### src/rtl/pattern_gen_pkg.sv
// Shared types and helpers for the wide SRAM pattern generator.
package pattern_gen_pkg;

  typedef enum logic [1:0] {
    PG_IDLE  = 2'd0,
    PG_FETCH = 2'd1,
    PG_HOLD  = 2'd2,
    PG_DONE  = 2'd3
  } pg_state_e;

  localparam int PG_MAX_BEATS = 4;
  localparam int PG_BEAT_W    = 2;

  // A step must be long enough to prefetch every beat of the next word.
  function automatic logic [31:0] pg_period(input logic [31:0] ts, input logic [31:0] beats);
    return ((ts + 32'd1) > (beats + 32'd1)) ? (ts + 32'd1) : (beats + 32'd1);
  endfunction

endpackage

### src/rtl/pg_beat_fetch.sv
// Reads BEATS consecutive SRAM bytes per request into a shadow word, wrapping end->start.
module pg_beat_fetch
  import pattern_gen_pkg::*;
#(
  parameter int ADDR_W = 19,
  parameter int BEATS  = 2
) (
  input  logic                 clk,
  input  logic                 rst_n,
  input  logic                 load,
  input  logic                 clr,
  input  logic                 req,
  input  logic [ADDR_W-1:0]    start_addr,
  input  logic [ADDR_W-1:0]    end_addr,
  input  logic [7:0]           sram_data,
  output logic [ADDR_W-1:0]    addr,
  output logic                 word_valid,
  output logic                 word_last,
  output logic [8*BEATS-1:0]   word
);

  logic [ADDR_W-1:0]       start_q, end_q;
  logic [PG_BEAT_W-1:0]    beat;
  logic                    busy;
  logic [BEATS-1:0][7:0]   shadow;
  logic                    at_end;

  assign at_end = (addr == end_q);
  assign word   = shadow;

  always_ff @(posedge clk or negedge rst_n) begin
    if (!rst_n) begin
      addr       <= '0;
      start_q    <= '0;
      end_q      <= '0;
      beat       <= '0;
      busy       <= 1'b0;
      word_valid <= 1'b0;
      word_last  <= 1'b0;
    end else begin
      word_valid <= 1'b0;
      if (clr) begin
        addr      <= '0;
        beat      <= '0;
        busy      <= 1'b0;
        word_last <= 1'b0;
      end else if (load) begin
        start_q   <= start_addr;
        end_q     <= end_addr;
        addr      <= start_addr;
        beat      <= '0;
        busy      <= 1'b1;
        word_last <= 1'b0;
      end else begin
        // Data for the address driven this cycle is captured at this edge.
        if (busy) begin
          addr <= at_end ? start_q : addr + ADDR_W'(1);
          beat <= beat + PG_BEAT_W'(1);
          if (beat == PG_BEAT_W'(BEATS - 1)) begin
            busy       <= 1'b0;
            word_valid <= 1'b1;
            word_last  <= at_end;
          end
        end
        if (req) begin
          busy <= 1'b1;
          beat <= '0;
        end
      end
    end
  end

  always_ff @(posedge clk or negedge rst_n) begin
    if (!rst_n) begin
      shadow <= '0;
    end else if (busy && !clr && !load) begin
      for (int i = 0; i < BEATS; i++)
        if (beat == PG_BEAT_W'(i)) shadow[i] <= sram_data;
    end
  end

endmodule

### src/rtl/pattern_gen_wide.sv
// Streams an SRAM pattern as BEATS-byte GPIO words with prescale, repeat, abort and config checks.
module pattern_gen_wide
  import pattern_gen_pkg::*;
#(
  parameter int ADDR_W = 19,
  parameter int BEATS  = 2,
  parameter int GPIO_W = 8 * BEATS,
  parameter int TS_W   = 16,
  parameter int REP_W  = 8
) (
  input  logic              clk,
  input  logic              rst_n,
  input  logic              start,
  input  logic              stop,
  input  logic [ADDR_W-1:0] cfg_start_addr,
  input  logic [ADDR_W-1:0] cfg_end_addr,
  input  logic [TS_W-1:0]   cfg_timestep,
  input  logic [REP_W-1:0]  cfg_repeat,
  input  logic [7:0]        sram_data,
  output logic [ADDR_W-1:0] sram_addr,
  output logic              pattern_active,
  output logic              pattern_done,
  output logic              cfg_err,
  output logic [GPIO_W-1:0] gpio_out
);

  pg_state_e         state;
  logic [TS_W:0]     cnt;
  logic [REP_W-1:0]  pass_cnt, pass_inc;
  logic [TS_W-1:0]   ts_q;
  logic [REP_W-1:0]  rep_q;
  logic              final_q;

  logic [ADDR_W:0]   span;
  logic              cfg_ok, accept, abort, cnt_last, last_now, fetch_req;
  logic [31:0]       period;
  logic              word_valid, word_last;
  logic [GPIO_W-1:0] word;

  assign span   = {1'b0, cfg_end_addr} - {1'b0, cfg_start_addr} + (ADDR_W+1)'(1);
  assign cfg_ok = (cfg_start_addr <= cfg_end_addr) && ((span % (ADDR_W+1)'(BEATS)) == '0);
  assign abort  = stop && (state != PG_IDLE);
  assign accept = (state == PG_IDLE) && start && !stop && cfg_ok;

  assign period   = pg_period(32'(ts_q), 32'(BEATS));
  assign cnt_last = (32'(cnt) == (period - 32'd1));
  assign pass_inc = pass_cnt + REP_W'(1);
  // The word about to be shown closes the final pass; nothing further to prefetch.
  assign last_now = word_last && (rep_q != '0) && (pass_inc == rep_q);

  assign fetch_req = !abort && !last_now &&
                     (((state == PG_FETCH) && word_valid) ||
                      ((state == PG_HOLD) && cnt_last && !final_q));

  pg_beat_fetch #(.ADDR_W(ADDR_W), .BEATS(BEATS)) u_fetch (
    .clk        (clk),
    .rst_n      (rst_n),
    .load       (accept),
    .clr        (abort),
    .req        (fetch_req),
    .start_addr (cfg_start_addr),
    .end_addr   (cfg_end_addr),
    .sram_data  (sram_data),
    .addr       (sram_addr),
    .word_valid (word_valid),
    .word_last  (word_last),
    .word       (word)
  );

  always_ff @(posedge clk or negedge rst_n) begin
    if (!rst_n) begin
      state          <= PG_IDLE;
      cnt            <= '0;
      pass_cnt       <= '0;
      ts_q           <= '0;
      rep_q          <= '0;
      final_q        <= 1'b0;
      gpio_out       <= '0;
      pattern_active <= 1'b0;
      pattern_done   <= 1'b0;
      cfg_err        <= 1'b0;
    end else begin
      pattern_done <= 1'b0;
      cfg_err      <= 1'b0;
      if (abort) begin
        state          <= PG_IDLE;
        pattern_active <= 1'b0;
        gpio_out       <= '0;
        final_q        <= 1'b0;
      end else begin
        case (state)
          PG_IDLE: begin
            if (start && !stop) begin
              if (cfg_ok) begin
                ts_q           <= cfg_timestep;
                rep_q          <= cfg_repeat;
                pass_cnt       <= '0;
                final_q        <= 1'b0;
                pattern_active <= 1'b1;
                state          <= PG_FETCH;
              end else begin
                cfg_err <= 1'b1;
              end
            end
          end
          PG_FETCH: begin
            if (word_valid) begin
              gpio_out <= word;
              cnt      <= '0;
              final_q  <= last_now;
              state    <= PG_HOLD;
              if (word_last) pass_cnt <= pass_inc;
            end
          end
          PG_HOLD: begin
            if (cnt_last) begin
              if (final_q) begin
                state          <= PG_DONE;
                pattern_done   <= 1'b1;
                pattern_active <= 1'b0;
              end else begin
                gpio_out <= word;
                cnt      <= '0;
                final_q  <= last_now;
                if (word_last) pass_cnt <= pass_inc;
              end
            end else begin
              cnt <= cnt + (TS_W+1)'(1);
            end
          end
          PG_DONE: state <= PG_IDLE;
          default: state <= PG_IDLE;
        endcase
      end
    end
  end

endmodule

### config.mk
export PLATFORM = asap7
export DESIGN_NAME = pattern_gen_wide
export DESIGN_NICKNAME = d
export VERILOG_FILES = /design/src/rtl/pattern_gen_pkg.sv /design/src/rtl/pg_beat_fetch.sv /design/src/rtl/pattern_gen_wide.sv
export SDC_FILE = /design/constraint.sdc
export NUM_CORES = 1
export LEC_CHECK = 0
export BUFFER_PORTS_ARGS = -buffer_cell BUFx2_ASAP7_75t_R
export CORE_MARGIN = 1
export CORE_UTILIZATION = 60
export CORNER = BC
export DETAILED_ROUTE_END_ITERATION = 16
export MAX_ROUTING_LAYER = M5
export PLACE_DENSITY = 0.83
export SYNTH_ARGS = -nofsm -noshare
export SYNTH_HDL_FRONTEND = slang
export SYNTH_HIERARCHICAL = 1
export SYNTH_MINIMUM_KEEP_SIZE = 0
export SYNTH_SLANG_ARGS = --single-unit
### constraint.sdc
# times in ps, capacitances in fF
create_clock -name clk -period 1080 [get_ports clk]
set_input_delay 216 -clock clk [delete_from_list [all_inputs] [get_ports clk]]
set_output_delay 216 -clock clk [all_outputs]
set_load 2 [all_outputs]
==> reports/metrics.csv, run 1 <==
metric,value,unit
max_freq,1380,MHz
critPathKind,input port to flop,
ant_nets,0,
cts_resized,0,
synth_compound_area_frac,0.189,
insertion_delay,63,ps
relSlewSlack,0.335,
swShare,0.345,
via_per_inst,7.36,
intPower,0.735,mW
clock_power_share,0.180,
initial_core_util,0.607,
gr-total-overflow,0,
drive_above_1_share,0.291,
vias,9519,
net-switching-power,0.387,mW
root_buffer,BUFx4,
clock_sinks,149,
drv_cap,0,
finalSetupViolations,0,
cts.clk_slew.worst_paths,13,ps
p_total,1.12,mW
required,1128,ps
startpoint_type,input port,
wl,2680,um
post-cts-setup-buffers,0,
worst_hold_slack,38.5,ps
p_seq_frac,0.387,
cpPeakStageDelay,94,ps
syn_avg_cell_area,0.138,sq um
cp.arrival,771,ps
synth_xor_area_frac,0.0728,
finalCritPeriodShare,0.669,
crit_path_max_fanout,45,
dp_hpwl,1960,um
drt-wirelength-per-cell,2.07,um
status,finished clean,
grt_util_all_layers,0.152,
clockBufferDepth,2,
synth_comb_area_leader,simple AND/OR/NAND/NOR gates,
die_x,16.7,um
powerDensity,7520,nW/um^2
cp_slowest_cell,INVx1,
p_comb_frac,0.433,
finalMaxSlewViolations,0,
netlist_area,130,sq um
coreArea,214,sq um
fin_crit,723,ps
synth_ff_type,DFFASRHQNx1,
hold_violations,0,
die_h,16.7,um
synthCells,943,
pin_count,112,
hp-class,flop to flop,
synth_adder_area_share,0.00505,
leakage,76.6,nW
ys_ff_latch,149,
grt_setup_unrepaired,false,
rows,54,
hold_buffers,0,
synth-simple-area-share,0.221,
diodes,0,
grt_max_degree,98,
drcViolationCount,0,
final_nets,1248,
fin_skew,4.67,ps
die_area,280,sq um
yosysSeqAreaShare,0.434,
routabilityCongestion,0.625,
setup_tns,0,ps
worstSetupEndpointType,flop,
ys_types,41,
port_buffers,111,
cts_tree,done,
worst_slew_pin_slew,213,ps
area_growth,14.8,%
worstPathCellList,"BUFx2, XNOR2x2, OA211x2, OA211x2, AND2x2, AOI22x1, OA211x2, NAND3x1, INVx1, AND2x2, NAND2x1, AND2x2, OA211x2, AOI221x1",
htree_levels,4,
first_global_vias,8782,
fin_util,0.697,
numCtsBuffers,17,
async_flop_share,1.00,
firstDrtPassIters,4,
yosys_warnings,33,
vdd_drop_max,2140,uV
grt_pass1_wl,4280,um
dr.first_iter.drc_count,319,
worst_path_most_repeated_cell,OA211x2,
-- logic make-up after synthesis --
group | Yosys count
simple gates | 313
xor+xnor | 59
fa+ha+maj | 5
other cells | 2
buf+inv | 191
flops | 149
compound gates | 224
-- cell type report --
type                    instances  area (sq um)
well taps                     108          3.15
repair buffers                112          8.25
tie cells                     149          6.52
clock buffers                  25          4.68
multi-input cells             601          63.5
clock inverters                 5         0.452
flip-flops and latches        149          56.5
fillers                      1121          64.8
inverters                     144          6.30
-- cells in the final DEF (no fill, tap or decap), drive strengths merged, types with 22 or more instances in the layout --
| master | netlist | layout |
|---|---|---|
| AND4 | 41 | 41 |
| DFFASRHQN | 149 | 149 |
| NAND2 | 35 | 35 |
| OAI21 | 27 | 27 |
| AND2 | 31 | 31 |
| OA211 | 28 | 28 |
| INV | 144 | 149 |
| OR4 | 25 | 25 |
| OR2 | 40 | 40 |
| TIEHI | 2 | 149 |
| XOR2 | 37 | 37 |
| AND3 | 61 | 61 |
| BUF | 47 | 137 |
| XNOR2 | 22 | 22 |
| OA21 | 23 | 23 |
| OR3 | 27 | 27 |
| AO21 | 94 | 94 |
| NOR2 | 46 | 46 |
-- registers in the layout, summed over array words and instances (netlist names), 8 cells and up --
signal / cells
pass_cnt: 8
rep_q: 8
gpio_out: 16
u_fetch/start_q: 19
cnt: 17
u_fetch/addr: 19
ts_q: 16
u_fetch/end_q: 19
u_fetch/word: 16
-- power by group through the flow --
stage / Combinational (mW) / Sequential [mW] / Clock (mW)
floorplan: 0.425 / 0.416 / 0
global placement: 0.477 / 0.436 / 0
detailed placement: 0.484 / 0.437 / 0
CTS: 0.485 / 0.433 / 0.203
global route: 0.506 / 0.439 / 0.210
finish: 0.486 / 0.434 / 0.202
-- path summary, 6_finish.rpt --
| kind | from | to | slack [ps] | cells after the start |
|---|---|---|---|---|
| min reg2reg | u_fetch/start_q[18] | u_fetch/start_q[18] | 39 | 1 |
| max in group asynchronous | rst_n | u_fetch/addr[14] | 782 | 2 |
| max reg2reg | ts_q[2] | u_fetch/addr[12] | 428 | 13 |
| min | u_fetch/start_q[18] | u_fetch/start_q[18] | 39 | 1 |
| max | cfg_start_addr[18] | u_fetch/addr[12] | 357 | 14 |
| min in group asynchronous | rst_n | rep_q[4] | 170 | 1 |
-- metal layers --
metal  track usage  up-vias  wire [um]  part of all wire
M1               -     3535          -                 -
M2           0.269     5203        946              0.35
M3           0.246      698       1400              0.52
M4          0.0265       83        263             0.098
M5          0.0281        0         72             0.027
M6               -        0          0                 0
M7               -        -          0                 0
-- worst max-delay path, delay by kind of cell --
family          cells  cell delay (ps)
xor+xnor            1               21
simple gates        5              251
compound gates      6              143
buf+inv             2              109
-- cells in the mapped netlist, types with 25 or more instances --
cell,n,area share
XOR2x2,37,0.046
DFFASRHQNx1,149,0.43
INVx1,144,0.048
OR2x2,40,0.027
AND2x2,30,0.020
AO21x1,94,0.063
OR3x1,26,0.017
OAI21x1,27,0.024
OR4x1,25,0.020
AND3x1,60,0.040
AND4x1,41,0.032
NOR2x1,46,0.031
NAND2x1,35,0.024
BUFx2,43,0.024
OA211x2,28,0.025
-- metrics by stage --
step,area [sq um],setup slack (ps),instances
2_1_floorplan,136,513,1090
3_3_place_gp,144,323,1263
3_5_place_dp,144,307,1263
4_1_cts,149,368,1293
5_1_grt,149,343,1293
6_report,149,357,1293
Note: power is estimated with default switching activity, not from simulation.
==> run 2: changes to the inputs <==
- clock period: 1080 -> 675 ps (I/O delays scaled with it)
==> run 2 against run 1 <==
  * Largest power group unchanged
  * Utilization increased by 0.26 points
  * Critical endpoint is now u_fetch/addr[10]
  * Setup slack got worse by 170 ps
  * Sequential share of layout area down 0.14 points
  * Largest cell class unchanged
==> reports/metrics.csv, run 2 (synthesis results as in run 1) <==
metric,value,unit,change
status,finished clean,,
vias,9455,,-0.67%
first_global_vias,8548,,-2.7%
root_buffer,BUFx4,,
final_cell_mix,"149 x DFFASRHQNx1, 149 x TIEHIx1, 144 x INVx1",,
setup_tns,0,ps,unchanged
required,723,ps,-405 ps
rows,54,,unchanged
crit_path_max_fanout,27,,-40%
grt_max_degree,133,,+36%
powerDensity,12100,nW/um^2,+61%
insertion_delay,63,ps,about the same
net-switching-power,0.620,mW,+60%
cts_tree,done,,
die_area,280,sq um,unchanged
p_total,1.81,mW,+61%
cts.clk_slew.worst_paths,12,ps,about the same
cpPeakStageDelay,61,ps,-33 ps
drt-wirelength-per-cell,2.05,um,-1.0%
gr-total-overflow,0,,unchanged
fin_crit,490,ps,
leakage,77.3,nW,+0.80%
final_nets,1251,,+0.24%
grt_pass1_wl,4200,um,-1.9%
dp_hpwl,1950,um,-0.88%
finalCritPeriodShare,0.727,,
vdd_drop_max,3240,uV,+51%
routabilityCongestion,0.630,,+0.80%
fin_skew,5.39,ps,+0.719 ps
max_freq,2040,MHz,
wl,2660,um,-0.71%
worst_hold_slack,38.5,ps,+0.0228 ps
grt_setup_unrepaired,false,,
critPathKind,flop to flop,,
firstDrtPassIters,4,,unchanged
worst_slew_pin_slew,237,ps,+24.5 ps
cp.arrival,538,ps,-233 ps
dr.first_iter.drc_count,246,,-23%
die_h,16.7,um,unchanged
startpoint_type,flop,,
swShare,0.342,,-0.00282
initial_core_util,0.607,,unchanged
diodes,0,,unchanged
clockBufferDepth,2,,unchanged
ant_nets,0,,unchanged
p_comb_frac,0.430,,-0.003
die_x,16.7,um,unchanged
clock_power_share,0.188,,+0.008
drv_cap,0,,unchanged
grt_util_all_layers,0.150,,-0.00240
area_growth,15.3,%,
cts_resized,0,,unchanged
drive_above_1_share,0.294,,+0.00238
via_per_inst,7.29,,-0.98%
pin_count,112,,unchanged
port_buffers,111,,unchanged
hold_buffers,0,,unchanged
p_seq_frac,0.383,,-0.004
relSlewSlack,0.258,,-0.0765
clock_sinks,149,,unchanged
hp-class,flop to flop,,
cp_slowest_cell,NOR2x1,,
finalSetupViolations,0,,unchanged
reg.largest.list,"u_fetch/addr (19), u_fetch/end_q (19), u_fetch/start_q (19)",,
coreArea,214,sq um,unchanged
post-cts-setup-buffers,0,,unchanged
numCtsBuffers,17,,unchanged
drcViolationCount,0,,unchanged
htree_levels,4,,unchanged
finalMaxSlewViolations,0,,unchanged
intPower,1.19,mW,+62%
worstSetupEndpointType,flop,,
worstPathCellList,"OR4x1, OR5x1, AND4x1, AO21x1, OA21x2, AO21x1, NAND3x1, INVx1, BUFx3, NOR2x1, AND2x2, AO32x1, AO31x2",,
hold_violations,0,,unchanged
worst_path_most_repeated_cell,AO21x1,,
[run 2: area by class of cell]
type	count	area, sq um
fill	1141	64.3
multi-input combinational	601	63.5
timing repair buffer	115	8.51
inverter	144	6.30
tap	108	3.15
clock inverter	5	0.394
clock buffer	26	5.03
sequential	149	56.5
tie	149	6.52
[run 2: per-stage QoR]
step | std cells | util | worst slack, ps | area [sq um]
final | 1297 | 0.700 | 185 | 150
after global routing | 1297 | 0.700 | 176 | 150
after CTS | 1297 | 0.700 | 190 | 150
after detailed placement | 1266 | 0.675 | 131 | 144
after global placement | 1266 | 0.675 | 137 | 144
after floorplan | 1090 | - | 189 | 136
[run 2: final timing paths]
| check | from | end | slack, ps | cells after the start |
|---|---|---|---|---|
| min in group asynchronous | rst_n | ts_q[4] | 72 | 1 |
| max in group asynchronous | rst_n | gpio_out[13] | 492 | 2 |
| setup / recovery | ts_q[8] | u_fetch/addr[10] | 185 | 13 |
| hold reg to reg | u_fetch/start_q[18] | u_fetch/start_q[18] | 39 | 1 |
| setup reg to reg | ts_q[8] | u_fetch/addr[10] | 185 | 13 |
| hold / removal | u_fetch/start_q[18] | u_fetch/start_q[18] | 39 | 1 |
[run 2: routing by layer]
layer  global-route usage  vias to the layer above  wire length (um)
M7                      -                        -                 0
M2                  0.266                     5157               956
M6                      -                        0                 0
M3                  0.243                      685              1390
M5                 0.0257                        0                65
M1                      -                     3542                 -
M4                 0.0254                       71               244
[run 2: power by group through the flow]
stage	Sequential [mW]	Combinational [mW]	Clock (mW)
CTS	0.693	0.775	0.341
global placement	0.696	0.763	0
detailed placement	0.697	0.773	0
global route	0.704	0.807	0.352
finish	0.694	0.778	0.340
floorplan	0.665	0.681	0
[run 2: worst max-delay path, delay by kind of cell (launching register included)]
kind	cells	cell delay, ps
AO/OA/AOI/OAI	5	151
buffers and inverters	2	34
flip-flops	1	52
AND/OR/NAND/NOR	6	228
==> run 3: changes to the inputs <==
- clock period: 675 -> 510 ps (I/O delays scaled with it)
==> run 3 against run 2 <==
  * First-iteration DRC count rose by 11%
  * Total power rose by 33%
  * Largest cell class unchanged
  * Non-clock buffer count up 5
==> reports/metrics.csv, run 3 (synthesis results as in run 1) <==
metric,value,unit,change
die_h,16.7,um,unchanged
final_nets,1256,,+0.40%
grt_setup_unrepaired,false,,
hold_violations,0,,unchanged
insertion_delay,63,ps,about the same
p_comb_frac,0.429,,about the same
hp-class,flop to flop,,
htree_levels,4,,unchanged
cts_resized,0,,unchanged
required,557,ps,-165 ps
critPathKind,flop to flop,,
diodes,0,,unchanged
vias,9556,,+1.1%
cp_slowest_cell,DFFASRHQNx1,,
dr_wl_m4,252,um,+3.3%
worstPathCellList,"AND2x2, AND2x2, AOI22x1, OA211x2, NAND3x1, INVx1, OR2x2, OR4x1, NAND2x1, OA21x2",,
firstDrtPassIters,4,,unchanged
max_freq,2330,MHz,+14%
worst_path_most_repeated_cell,AND2x2,,
cpPeakStageDelay,79,ps,+17 ps
finalCritPeriodShare,0.843,,+0.116
hold_buffers,0,,unchanged
pin_count,112,,unchanged
place_area,145,sq um,+0.30%
startpoint,state[0],,
status,finished clean,,
crit_buf_inv,1,,-1
clockBufferDepth,2,,unchanged
reg.largest.list,"u_fetch/addr (19), u_fetch/end_q (19), u_fetch/start_q (19)",,
dp_slack,46.5,ps,-84.4 ps
drt-wirelength-per-cell,2.05,um,-0.16%
cts_tree,done,,
fin_crit,430,ps,-60.5 ps
drv_cap,0,,unchanged
vdd_drop_max,4260,uV,+31%
die_area,280,sq um,unchanged
post-cts-setup-buffers,0,,unchanged
finalSetupViolations,0,,unchanged
fill_cells,1116,,-2.2%
first_global_vias,8660,,+1.3%
wl_m2,955,um,-0.10%
final_cell_mix,"149 x DFFASRHQNx1, 149 x TIEHIx1, 144 x INVx1",,
crit_path_max_fanout,29,,+7.4%
rows,54,,unchanged
root_buffer,BUFx4,,
powerDensity,16000,nW/um^2,+32%
worst_slack,80.0,ps,-105 ps
port_buffers,111,,unchanged
worst_slew_pin_slew,160,ps,-77.2 ps
swShare,0.345,,+0.00323
cts.clk_slew.worst_paths,12,ps,about the same
cp.arrival,477,ps,-61 ps
grt_pass1_wl,4250,um,+1.4%
die_x,16.7,um,unchanged
leakage,77.9,nW,+0.85%
gr-total-overflow,0,,unchanged
clock_power_share,0.189,,about the same
worstSetupEndpointType,flop,,
fin_skew,4.45,ps,-0.940 ps
clock_sinks,149,,unchanged
finalInstanceArea,150,sq um,+0.37%
initial_core_util,0.607,,unchanged
area_growth,15.7,%,
coreArea,214,sq um,unchanged
numCtsBuffers,17,,unchanged
via_per_inst,7.33,,+0.60%
crit_family,simple AND/OR/NAND/NOR gates,,
p_seq_frac,0.382,,about the same
wl,2670,um,+0.30%
setup_tns,0,ps,unchanged
drcViolationCount,0,,unchanged
startpoint_type,flop,,
ant_nets,0,,unchanged
grt_util_all_layers,0.151,,+0.00115
dp_hpwl,1970,um,+1.5%
routabilityCongestion,0.635,,+0.75%
intPower,1.57,mW,+32%
timing.rr.start,state[0],,
worstHoldStart,u_fetch/start_q[18],,
grt_max_degree,63,,-53%
drive_above_1_share,0.297,,+0.00355
net-switching-power,0.831,mW,+34%
finalMaxSlewViolations,0,,unchanged
relSlewSlack,0.500,,+0.241
dr.first_iter.drc_count,273,,+11%
wl_m3,1390,um,-0.57%
==> run 3: cell count changes in the layout (fill, tap and decap cells not counted) <==
cell	previous run	this run
BUFx12	5	4
BUFx2	112	111
BUFx3	4	9
BUFx8	2	3
INVx3	4	2
INVx4	0	1
INVx5	1	4
==> run 3: worst paths after layout <==
path	end	slack, ps	cells after the start
min reg2reg	u_fetch/start_q[18]	38	1
max in group asynchronous	pass_cnt[3]	333	2
max reg2reg	u_fetch/word[3]	80	10
min	u_fetch/start_q[18]	38	1
min in group asynchronous	rep_q[6]	63	1
max	u_fetch/word[3]	80	10
==> run 3: routing by layer <==
layer	track usage	vias up	share of wire
M6	-	0	0
M5	0.0276	0	0.028
M1	-	3553	-
M7	-	-	0
M3	0.246	687	0.52
M4	0.0269	77	0.094
M2	0.264	5239	0.36
==> run 3: layout make-up <==
| class | count | area, sq um | share of cell area |
|---|---|---|---|
| tie cells | 149 | 6.52 | 0.0433 |
| clock buffers | 25 | 4.90 | 0.0326 |
| repair buffers | 120 | 8.95 | 0.0595 |
| well taps | 108 | 3.15 | 0.0209 |
| clock inverters | 7 | 0.642 | 0.00426 |
| inverters | 144 | 6.30 | 0.0419 |
| multi-input cells | 601 | 63.5 | 0.422 |
| flip-flops and latches | 149 | 56.5 | 0.375 |
==> run 3: power by group through the flow <==
stage / Combinational [mW] / Clock [mW] / Sequential, mW
2_1_floorplan: 0.901 / 0 / 0.880
3_3_place_gp: 1.01 / 0 / 0.922
3_5_place_dp: 1.02 / 0 / 0.923
4_1_cts: 1.03 / 0.455 / 0.917
5_1_grt: 1.07 / 0.470 / 0.931
6_report: 1.03 / 0.456 / 0.919
==> run 3: worst reg2reg max path, stage delays in order, from the launching register on <==
cell	delay [ps]
DFFASRHQNx1	79
AND2x2	59
AND2x2	26
AOI22x1	11
OA211x2	34
NAND3x1	17
INVx1	35
OR2x2	46
OR4x1	70
NAND2x1	22
OA21x2	18
==> run 3: per-stage QoR <==
stage	util	hold slack (ps)	power, mW	instances
after floorplan	-	36.3	1.78	1090
after global placement	0.677	37.8	1.93	1271
after detailed placement	0.677	37.8	1.95	1271
after CTS	0.703	38.0	2.40	1303
after global routing	0.703	39.1	2.47	1303
final	0.703	38.1	2.41	1303
